===== config.mk =====
export PLATFORM = ihp-sg13g2
export DESIGN_NAME = rect_fbuf_sched
export DESIGN_NICKNAME = d
export VERILOG_FILES = /design/src/rtl/rect_pkg.sv /design/src/rtl/sat_cnt.sv /design/src/rtl/rect_fbuf_sched.sv
export SDC_FILE = /design/constraint.sdc
export NUM_CORES = 1
export LEC_CHECK = 0
export BUFFER_PORTS_ARGS = -buffer_cell sg13g2_buf_2
export CELL_PAD_IN_SITES_DETAIL_PLACEMENT = 0
export CELL_PAD_IN_SITES_GLOBAL_PLACEMENT = 1
export CORE_UTILIZATION = 40
export CTS_BUF_LIST = sg13g2_buf_8
export DETAILED_ROUTE_END_ITERATION = 12
export PLACE_DENSITY = 0.9
export SETUP_SLACK_MARGIN = 0.5
export SLEW_MARGIN = 20
export SYNTH_ARGS = -nofsm -noshare
export SYNTH_HDL_FRONTEND = slang
export SYNTH_SLANG_ARGS = --single-unit

===== constraint.sdc =====
create_clock -name i_Sys_clk -period 1.9 [get_ports i_Sys_clk]
set_clock_uncertainty 0.15 [all_clocks]
set_input_delay 0.19 -clock i_Sys_clk [delete_from_list [all_inputs] [get_ports i_Sys_clk]]
set_output_delay 0.19 -clock i_Sys_clk [all_outputs]
set_load 0.01 [all_outputs]

===== src/rtl/rect_pkg.sv =====
// rect_pkg: shared types and constants for the triple-buffer frame scheduler
package rect_pkg;
    typedef enum logic [1:0] {IDLE, PRIME, RUN} state_t;
    typedef logic [1:0] idx_t;
    localparam int   NUM_BUF = 3;
    localparam idx_t WR_RST  = 2'd0;
    localparam idx_t RD_RST  = 2'd1;
    localparam idx_t RDY_RST = 2'd2;
    // The three indices always sum to NUM_BUF, so the free one is the remainder.
    function automatic idx_t third(input idx_t a, input idx_t b);
        return idx_t'(NUM_BUF) - a - b;
    endfunction
endpackage


===== src/rtl/sat_cnt.sv =====
// sat_cnt: saturating event counter
//   i_Sys_clk  clock
//   clr        synchronous clear, wins over inc
//   inc        count one event
//   cnt        count value, holds at all-ones
module sat_cnt #(
    parameter int W = 16
) (
    input  logic         i_Sys_clk,
    input  logic         clr,
    input  logic         inc,
    output logic [W-1:0] cnt
);
    always_ff @(posedge i_Sys_clk)
        cnt <= clr ? '0 : (inc && !(&cnt)) ? cnt + 1'b1 : cnt;
endmodule


===== src/rtl/rect_fbuf_sched.sv =====
// rect_fbuf_sched: triple-buffer scheduler between the crop/DDR writer and the display reader
//   i_Sys_clk, i_Rst_n          clock, synchronous active-low reset
//   i_Enable                    low forces IDLE and reset indices
//   i_Buffer_addr_0..2          frame buffer base addresses
//   i_Wr_frame_done             writer finished a frame
//   i_Rd_frame_start            reader begins a frame
//   i_Cnt_clr                   clear drop/repeat counters
//   o_Wr_base_addr, o_Wr_idx    buffer the writer fills next
//   o_Rd_base_addr, o_Rd_idx    buffer the reader scans
//   o_Rd_valid                  reader buffer holds a completed frame
//   o_Drop_cnt, o_Repeat_cnt    saturating statistics
module rect_fbuf_sched
    import rect_pkg::*;
#(
    parameter int AW   = 32,
    parameter int CNTW = 16
) (
    input  logic            i_Sys_clk,
    input  logic            i_Rst_n,
    input  logic            i_Enable,
    input  logic [AW-1:0]   i_Buffer_addr_0,
    input  logic [AW-1:0]   i_Buffer_addr_1,
    input  logic [AW-1:0]   i_Buffer_addr_2,
    input  logic            i_Wr_frame_done,
    input  logic            i_Rd_frame_start,
    input  logic            i_Cnt_clr,
    output logic [AW-1:0]   o_Wr_base_addr,
    output logic [AW-1:0]   o_Rd_base_addr,
    output logic            o_Rd_valid,
    output logic [1:0]      o_Wr_idx,
    output logic [1:0]      o_Rd_idx,
    output logic [CNTW-1:0] o_Drop_cnt,
    output logic [CNTW-1:0] o_Repeat_cnt
);
    state_t state, state_n;
    idx_t   wr_idx, rd_idx, rdy_idx, wr_n, rd_n, rdy_n;
    logic   rdy_valid, rdy_valid_n, rd_valid_n;
    logic   active, wr_ev, rd_ev, take, drop_inc, rep_inc;

    function automatic logic [AW-1:0] pick(input idx_t i);
        return i == 2'd2 ? i_Buffer_addr_2 : i == 2'd1 ? i_Buffer_addr_1 : i_Buffer_addr_0;
    endfunction

    always_comb begin
        active      = i_Enable && state != IDLE;
        wr_ev       = active && i_Wr_frame_done;
        rd_ev       = active && i_Rd_frame_start;
        // The reader gets a new frame either from the ready slot or, on a
        // simultaneous write completion, straight from the writer's buffer.
        take        = rd_ev && (wr_ev || rdy_valid);
        drop_inc    = wr_ev && rdy_valid;
        rep_inc     = rd_ev && !wr_ev && !rdy_valid;
        wr_n        = !i_Enable ? WR_RST : wr_ev ? third(wr_idx, rd_idx) : wr_idx;
        rd_n        = !i_Enable ? RD_RST : (take && wr_ev) ? wr_idx : take ? rdy_idx : rd_idx;
        rdy_n       = !i_Enable ? RDY_RST : take ? rd_idx : wr_ev ? wr_idx : rdy_idx;
        rdy_valid_n = !i_Enable ? 1'b0 : take ? 1'b0 : wr_ev ? 1'b1 : rdy_valid;
        rd_valid_n  = !i_Enable ? 1'b0 : take ? 1'b1 : o_Rd_valid;
        state_n     = !i_Enable ? IDLE : state == IDLE ? PRIME : take ? RUN : state;
    end

    always_ff @(posedge i_Sys_clk) begin
        if (!i_Rst_n) begin
            state          <= IDLE;
            wr_idx         <= WR_RST;
            rd_idx         <= RD_RST;
            rdy_idx        <= RDY_RST;
            rdy_valid      <= 1'b0;
            o_Rd_valid     <= 1'b0;
            o_Wr_base_addr <= i_Buffer_addr_0;
            o_Rd_base_addr <= i_Buffer_addr_1;
        end else begin
            state          <= state_n;
            wr_idx         <= wr_n;
            rd_idx         <= rd_n;
            rdy_idx        <= rdy_n;
            rdy_valid      <= rdy_valid_n;
            o_Rd_valid     <= rd_valid_n;
            o_Wr_base_addr <= pick(wr_n);
            o_Rd_base_addr <= pick(rd_n);
        end
    end

    assign o_Wr_idx = wr_idx;
    assign o_Rd_idx = rd_idx;

    sat_cnt #(.W(CNTW)) u_drop (
        .i_Sys_clk(i_Sys_clk),
        .clr      (!i_Rst_n || i_Cnt_clr),
        .inc      (drop_inc),
        .cnt      (o_Drop_cnt)
    );

    sat_cnt #(.W(CNTW)) u_repeat (
        .i_Sys_clk(i_Sys_clk),
        .clr      (!i_Rst_n || i_Cnt_clr),
        .inc      (rep_inc),
        .cnt      (o_Repeat_cnt)
    );
endmodule


==> results of run 1 <==
-- sequential cells by signal, indices dropped and copies added, names as in the netlist --
name,cells
rdy_valid,1
state,2
o_Wr_idx,2
u_repeat.cnt,16
o_Wr_base_addr,32
o_Rd_valid,1
o_Rd_base_addr,32
rdy_idx,2
o_Rd_idx,2
u_drop.cnt,16
-- placed cells by master, fill, tap and decap left out, types with 4 or more instances in the layout --
cell / n
dfrbpq_1: 100
nand2_1: 73
nor3_1: 5
a221oi_1: 33
buf_4: 10
nor2b_1: 4
nor4_2: 6
xnor2_1: 15
nor2_1: 71
buf_1: 66
or2_1: 38
tiehi: 106
nand2_2: 4
a21oi_1: 12
nor3_2: 5
inv_1: 83
buf_8: 40
nor2_2: 4
buf_2: 221
nand4_1: 15
nand3_1: 81
dfrbpq_2: 6
o21ai_1: 10
dlygate4sd3_1: 92
and2_1: 9
xor2_1: 12
-- final cells by class --
class,instances,area (sq um)
fill,1229,8740
inverter,77,419
tie,106,769
clock buffer,17,401
timing repair buffer,415,4810
clock inverter,6,32.7
sequential,106,5200
multi-input combinational,418,4100
-- critical path: cells and delay by family (launching register included) --
kind	cells	cell delay, ps
compound gates	2	200
xor+xnor	1	110
buf+inv	4	460
simple gates	3	320
flops	1	200
-- power groups by stage --
stage,logic [mW],registers (mW),clock network (mW)
3_5_place_dp,0.322,3.09,0
6_report,0.476,3.07,1.23
3_3_place_gp,0.320,3.09,0
2_1_floorplan,0.128,3.11,0
4_1_cts,0.445,3.06,1.25
5_1_grt,0.515,3.07,1.33
-- what timing repair did --
action / in CTS / in global routing
hold buffers: 84 / 8
setup buffers: 40 / 23
pin swaps: 42 / 56
gates resized for setup: 77 / 39
endpoints found under the hold margin: 56 / 6
gates cloned: 0 / 0
endpoints found under the setup margin: 90 / 97
-- metrics by stage --
step	instance area [sq um]	cells	hold WS (ps)	util
CTS	15200	1114	-0.432	0.622
global route	15700	1145	2.43	0.643
finish	15700	1145	12.8	0.643
global placement	12600	967	153	0.516
detailed placement	12600	967	162	0.516
floorplan	10900	754	131	-
-- worst paths after layout --
path	startpoint	end	slack, ps	cells past startpoint
worst max register to register	state[0]	o_Rd_base_addr[0]	320	10
worst max-delay path	state[0]	o_Rd_base_addr[0]	320	10
worst min register to register	state[1]	state[1]	160	2
worst min-delay path	i_Buffer_addr_0[24]	o_Wr_base_addr[24]	10	3
-- cell families (layout without fill, tap and decap cells) --
| family | count (synthesis) | count (layout) | share of synthesized area |
|---|---|---|---|
| xor gates and xnor gates | 27 | 27 | 0.0390 |
| other | 1 | 106 | 0.000722 |
| buffers and inverters | 124 | 515 | 0.0877 |
| and+or+nand+nor | 329 | 329 | 0.279 |
| DFF | 106 | 106 | 0.517 |
| muxes | 3 | 3 | 0.00542 |
| AOI/OAI and AO/OA | 59 | 59 | 0.0717 |
-- layer usage --
metal	vias up	GRT usage	wire, microns
Metal1	3108	-	-
Metal2	2715	0.252	15900
Metal3	173	0.138	11100
Metal4	0	0.00345	1540
Metal5	-	0	0
==> flow_summary.yaml, run 1 <==
worst_setup_path:
  cp_max_fo: 5
  crit_slowest_cell: "dfrbpq_2"
  endpoint_kind: "register"
  crit_chain: "o21ai_1 -> buf_1 -> o21ai_1 -> nand4_1 -> buf_2 -> xnor2_1 -> buf_4 -> buf_1 -> or2_1 -> nand3_1"
  critical_path_required_ps: 1860
  crit_type: "reg2reg"
  cp-start-kind: "register"
  arrival_ps: 1540
  crit_path_max_incr_delay_ps: 200
power_and_ir_drop:
  seqPwrFrac: 0.643
  power.share.clock: 0.257
  powerDensity_nw_per_um2: 303
  power_frac_comb: 0.100
  power.switching_mw: 0.802
  swShare: 0.168
  power_mw: 4.77
  leakagePower_nw: 667
  ir_drop_v: 0.00526
  p_int_mw: 3.97
synth:
  syn_area_per_cell_sq_um: 15.5
  syn_inst: 649
  yosysSeqAreaShare: 0.517
  synth.top_cells.by_count: "106 x dfrbpq_1, 81 x nand3_1, 77 x inv_1, 77 x nand2_1, 74 x nor2_1"
  synthFlopType: "dfrbpq_1"
  synth_top_cell_by_area: "dfrbpq_1"
  ys_warn_count: 1
  synth.area.top_cells: "dfrbpq_1 52%, nand3_1 7.3%, nand2_1 5.6%"
  ys_types: 30
  netlist_area_sq_um: 10100
  synth_top_cell_area_share: 0.517
  ys_ff_latch: 106
  synth.most_common_cell: "dfrbpq_1"
routing:
  vias: 5996
  drt-pass1-iter-count: 4
  drc: 0
  postRouteAntennaNets: 0
  avgRoutedWirePerCell_microns: 25.0
  drtIter0Drc: 400
  viasPerCell: 5.24
  routed_wl_microns: 28600
timing:
  fanout_violations: 1
  max_slew.worst_pin.slew_ps: 424
  min_period_over_period: 0.834
  hold_violations: 0
  fmax_mhz: 631
  slew_violations: 0
  slew-limit-headroom: 0.831
  setup_viol: 0
  grt_setup_unrepaired: "true"
  finalSetupTns_ps: 0
  layout_setup_ws_ps: 316
  period_minus_slack_ps: 1580
clocking:
  htree_levels: 4
  root_buffer: "buf_8"
  cts_tree: "done"
  numCtsBuffers: 17
  cts.sinks: 106
  clk_pin_slew_ps: 40
  clk_latency_ps: 240
  cts_buffer_depth: 2
finish:
  diodes: 0
  syn2layout_area_growth_pct: 56.6
  drive_gt1_frac: 0.267
  nets: 1243
floorplan:
  initial_utilization: 0.411
  dieArea_sq_um: 37500
  die_h_microns: 194
  die_x_microns: 194
  taps: 0
  row_count: 41
  core_area_sq_um: 24500
  io_pins: 203
worst_hold_path:
  hp-class: "in2reg"
global_routing:
  overflow: 0
  grt_max_degree: 17
  grt_pass1_wl_microns: 40400
  antenna_found_initial: 0
  track_usage: 0.0954
  first_global_vias: 5858
outcome:
  failed_checks: "fanout limit"
  outcome: "finished, violations left"
place:
  hpwl_microns: 19600
  gp_congestion: 0.512
  place_ws_ps: 117
  io_buffers: 202
job:
  max_cap_violations: 0
Note: power is estimated with default switching activity, not from simulation.
==> run 2: changes to the inputs <==
Settings changed: ABC_AREA from default to 1.
Clock period 1.9 ns to 1.6 ns, I/O delays scaled along.
==> run 2 against run 1 <==
Net effect:
- the flow finishes with violations (fanout limit, setup timing)
- sequential power rose by 21%
- highest routed layer is now Metal5
- utilization grew 5.2 points
- combinational power grew 52%
- hold slack improved by 11 ps
- first-iteration DRC count is 12% higher
- clock power is 22% higher
- area after synthesis grew 7.1%
- count of clock-buffer cells in the layout unchanged
- critical path depth grew 6
- sequential cell count stayed put
- register-to-register slack worse by 460 ps
- maximum frequency decreased by 9.2%
- critical endpoint is now o_Rd_base_addr[7]
==> flow_summary.yaml, run 2 <==
outcome:
  outcome: "finished, violations left"
  failed_checks: "fanout limit, setup timing"
worst_setup_path:
  critical_path_required_ps: 1570
  arrival_ps: 1710
  endpoint_kind: "register"
  r2r-start: "state[1]"
  crit_type: "reg2reg"
  cp_max_fo: 7
  cp-start-kind: "register"
  startpoint: "state[1]"
floorplan:
  row_count: 43
  taps: 0
  core_area_sq_um: 26600
  initial_utilization: 0.405
  dieArea_sq_um: 39600
  die_h_microns: 199
  die_x_microns: 199
  io_pins: 203
timing:
  setup_viol: 93
  grt_setup_unrepaired: "true"
  hold_violations: 0
  period_minus_slack_ps: 1750
  fanout_violations: 1
  finalSetupTns_ps: -6830
  slew_violations: 0
  fmax_mhz: 573
  layout_setup_ws_ps: -145
  slew-limit-headroom: 0.894
  min_period_over_period: 1.09
  max_slew.worst_pin.slew_ps: 266
routing:
  postRouteAntennaNets: 0
  viasPerCell: 5.15
  drc: 0
  drt-pass1-iter-count: 4
  vias: 7004
  drtIter0Drc: 449
  avgRoutedWirePerCell_microns: 23.0
  routed_wl_microns: 31300
clocking:
  clk_latency_ps: 240
  numCtsBuffers: 17
  cts.sinks: 106
  cts_tree: "done"
  root_buffer: "buf_8"
  htree_levels: 4
  clk_pin_slew_ps: 40
  cts_buffer_depth: 2
job:
  max_cap_violations: 0
synth:
  synth.area.top_cells: "dfrbpq_1 48%, nand2_1 10%, a21oi_1 8.1%"
  ys_warn_count: 1
  synth_top_cell_area_share: 0.482
  netlist_area_sq_um: 10800
  synth.most_common_cell: "nand2_1"
  syn_inst: 778
  ys_types: 29
  syn_area_per_cell_sq_um: 13.8
  ys_ff_latch: 106
  synth.top_cells.by_count: "152 x nand2_1, 106 x dfrbpq_1, 96 x a21oi_1"
  yosysSeqAreaShare: 0.482
  synthFlopType: "dfrbpq_1"
  synth_top_cell_by_area: "dfrbpq_1"
finish:
  final_common_cell: "buf_2"
  layout_common_cells: "223 x buf_2, 134 x buf_1, 106 x tiehi"
  diodes: 0
  finish.instance_area_sq_um: 18500
  nets: 1450
  drive_gt1_frac: 0.400
  top_regs: "o_Rd_base_addr (32), o_Wr_base_addr (32)"
  syn2layout_area_growth_pct: 71.8
global_routing:
  grt_max_degree: 17
  grt_pass1_wl_microns: 45100
  track_usage: 0.0987
  overflow: 0
  antenna_found_initial: 0
  first_global_vias: 6800
power_and_ir_drop:
  powerDensity_nw_per_um2: 321
  leakagePower_nw: 688
  ir_drop_v: 0.00447
worst_hold_path:
  hp-class: "in2reg"
  holdCritStartpoint: "i_Rst_n"
place:
  place_ws_ps: -110
  hpwl_microns: 21500
  gp_congestion: 0.574
  io_buffers: 202
  place_area_sq_um: 14400
## run 2: cell types whose count changed after synthesis, moves of 10 or more
cell      delta
nand2_1     +75
or2_1       -39
a21oi_1     +83
nor2_1      +10
xor2_1      -11
inv_1       +14
o21ai_1     +80
nand2b_1    +12
nand3_1     -61
a221oi_1    -29
and2_1      -10
nand4_1     -11
## run 2: repair_timing
item,in CTS,in global routing
pin swaps,43,57
hold buffers,70,1
endpoints found under the setup margin,101,106
resized for setup,107,151
setup buffers,70,29
endpoints found under the hold margin,63,1
## run 2: cell families after synthesis
group,after synthesis,share of synthesized area
XOR/XNOR,15,0.0202
AO/OA/AOI/OAI,197,0.171
AND/OR/NAND/NOR,327,0.245
buffers and inverters,132,0.0812
other,1,0.000674
flip-flops,106,0.482
## run 2: worst max-delay path, cell delays in order (launching register included)
cell and delay [ps]:
dfrbpq_2 200, nor2_2 50, nor2_2 60, nand2_2 90, buf_8 100, nand2_2 30, nand2_2 110, nor2b_2 90
nor3_2 60, a21oi_2 100, a21oi_2 100, nor2_2 130, buf_8 130, buf_16 80, nand2_2 50, nand2_2 50
a21oi_2 50
## run 2: final cells by class
class / instances / area (sq um)
repair buffers: 486 / 5910
clock buffers: 17 / 401
flip-flops and latches: 106 / 5220
multi-input cells: 539 / 5550
tie cells: 106 / 769
clock inverters: 15 / 81.6
fillers: 1195 / 8100
inverters: 92 / 562
## run 2: worst paths after layout
path / endpoint / slack (ps) / depth (start not counted)
worst max-delay path: o_Rd_base_addr[7] / -150 / 16
worst min-delay path: o_Wr_base_addr[2] / 20 / 2
worst max register to register: o_Rd_base_addr[7] / -150 / 16
worst min register to register: o_Rd_valid / 160 / 2
## run 2: metal layers
metal   track usage  routed length [microns]
Metal3        0.148                    12600
Metal5            0                        7
Metal2        0.257                    17200
Metal4      0.00168                     1450
## run 2: metrics by stage
| stage | instances | utilization | hold slack [ps] | total power [mW] |
|---|---|---|---|---|
| final | 1361 | 0.695 | 23.3 | 5.93 |
| after global routing | 1361 | 0.695 | 9.94 | 6.15 |
| after CTS | 1331 | 0.653 | -42.3 | 5.89 |
| after detailed placement | 1159 | 0.542 | 133 | 4.25 |
| after global placement | 1159 | 0.542 | 130 | 4.24 |
| after floorplan | 883 | - | 106 | 3.97 |
## run 2: power breakdown
part | switching, mW | internal, mW
logic | 0.360 | 0.365
clock network | 0.698 | 0.805
registers | 0.0279 | 3.68
==> run 3: changes to the inputs <==
Settings changed: ABC_CLOCK_PERIOD_IN_PS from default to 1600, BUFFER_PORTS_ARGS -buffer_cell sg13g2_buf_2 to default, CORE_UTILIZATION 40 to 48, DONT_BUFFER_PORTS from default to 1.
==> run 3 against run 2 <==
Net effect:
- the run ends with hold timing, fanout limit, setup timing unresolved
- largest power group unchanged
- maximum frequency fell by 0.42%
- wire length fell by 7.7%
- non-clock buffer count fell by 240
- sequential share of layout area rose by 5.2 points
- via count fell by 9.7%
- register-to-register slack barely moved
- clock power barely moved
- count of clock-buffer cells in the layout did not move
- sequential power rose by 1%
==> flow_summary.yaml, run 3 (synthesis results as in run 2) <==
clocking:
  numCtsBuffers: 17
  cts_tree: "done"
  cts.sinks: 106
  clk_pin_slew_ps: 40
  root_buffer: "buf_8"
  cts_buffer_depth: 2
  clk_latency_ps: 240
  htree_levels: 4
finish:
  fillers: 997
  syn2layout_area_growth_pct: 44.9
  nets: 1210
  finish.utilization: 0.709
  diodes: 0
  seqCellArea_sq_um: 5220
  top_regs: "o_Rd_base_addr (32), o_Wr_base_addr (32)"
  drive_gt1_frac: 0.258
  layout_common_cells: "106 x tiehi, 106 x buf_1, 99 x nand2_1"
  multi_input_area_sq_um: 5340
timing:
  slew_violations: 0
  grt_setup_unrepaired: "true"
  setup_viol: 71
  period_minus_slack_ps: 1750
  fanout_violations: 1
  hold_violations: 67
  slew-limit-headroom: 0.904
  max_slew.worst_pin.slew_ps: 242
  min_period_over_period: 1.10
  layout_setup_ws_ps: -153
  fmax_mhz: 571
  hold_ws_ps: -147
global_routing:
  grt_max_degree: 65
  antenna_found_initial: 0
  overflow: 0
  track_usage: 0.108
  grt_pass1_wl_microns: 41800
  first_global_vias: 5953
routing:
  postRouteAntennaNets: 0
  vias: 6324
  routed_wl_microns: 28900
  drc: 0
  top_layer: "Metal5"
  metal2Wirelength_microns: 15600
  viasPerCell: 5.64
  dr_wl_metal4_microns: 1750
  avgRoutedWirePerCell_microns: 25.8
  drtIter0Drc: 526
  route.metal3.wl_microns: 11500
  drt-pass1-iter-count: 5
worst_hold_path:
  hp-class: "in2reg"
floorplan:
  die_h_microns: 185
  row_count: 39
  taps: 0
  dieArea_sq_um: 34100
  io_pins: 203
  die_x_microns: 185
  initial_utilization: 0.489
  core_area_sq_um: 22000
outcome:
  outcome: "finished, violations left"
  failed_checks: "hold timing, fanout limit, setup timing"
worst_setup_path:
  cp-endpoint: "o_Wr_base_addr[7]"
  cp-start-kind: "register"
  arrival_ps: 1720
  endpoint_kind: "register"
  startpoint: "state[1]"
  critical_path_required_ps: 1570
  r2r_cells: 17
  r2r-start: "state[1]"
  crit_type: "reg2reg"
  r2r_slack_ps: -150
  r2r_end: "o_Wr_base_addr[7]"
  cp_max_fo: 8
power_and_ir_drop:
  leakagePower_nw: 529
  powerDensity_nw_per_um2: 364
  ir_drop_v: 0.00696
job:
  max_cap_violations: 0
place:
  gp_congestion: 0.575
  place_ws_ps: -174
  hpwl_microns: 20500
  io_buffers: 0
## run 3: changes by cell type in the layout (fill, tap and decap cells not counted), sizes merged
cell	change
buf	-235
dlygate4sd3	-5
## run 3: what timing repair did
action                                 in CTS  in global routing
hold buffers                               57                  9
resized for setup                          76                108
setup endpoints to repair                 103                105
endpoints found under the hold margin      81                 61
pin swaps                                  37                 41
setup buffers                              47                 25
## run 3: critical path: stages (launching register included)
cell      delay, ps
dfrbpq_2        190
nor2_2           50
nor2_2           60
nand2_2          90
buf_2           100
buf_8            80
inv_8            20
nand2_2          60
o21ai_1         110
buf_2           120
nand2_2          70
buf_2            90
buf_8            90
buf_16           80
nor2_2           60
a21oi_2          40
o21ai_1         120
o21ai_1          70
## run 3: layout make-up
cell class                 instances  share of cell area
sequential                       106               0.334
inverter                          92              0.0355
clock buffer                      17              0.0257
multi-input combinational        539               0.342
timing repair buffer             246               0.208
clock inverter                    15             0.00523
tie                              106              0.0493
## run 3: layer usage
metal   track usage  vias up
Metal1            -     3166
Metal3        0.154      276
Metal4      0.00527        8
Metal5            0        -
Metal2        0.287     2874
## run 3: worst min path at each step
stage                        start                end  slack (ps)  depth (start not counted)
after floorplan           i_Enable        o_Rd_idx[1]         110                          1
after global placement    i_Enable        o_Rd_idx[1]         110                          1
after detailed placement  i_Enable        o_Rd_idx[1]         120                          1
after CTS                  i_Rst_n        o_Rd_idx[0]        -140                          1
after global routing       i_Rst_n  o_Wr_base_addr[4]        -150                          1
final                      i_Rst_n  o_Wr_base_addr[4]        -150                          1
## run 3: through the flow
step           TNS, ps  power (mW)  cells  area, sq um
2_1_floorplan    -2080        3.97    883        12100
3_3_place_gp     -2790        4.04    951        12500
3_5_place_dp     -6830        4.05    951        12500
4_1_cts          -1640        5.65   1087        14700
5_1_grt         -14380        5.87   1121        15600
6_report         -4930        5.68   1121        15600
## run 3: where the power goes
part           switching (mW)  internal, mW
clock network           0.678         0.804
logic                   0.230         0.209
registers              0.0765          3.68
total                   0.985          4.69
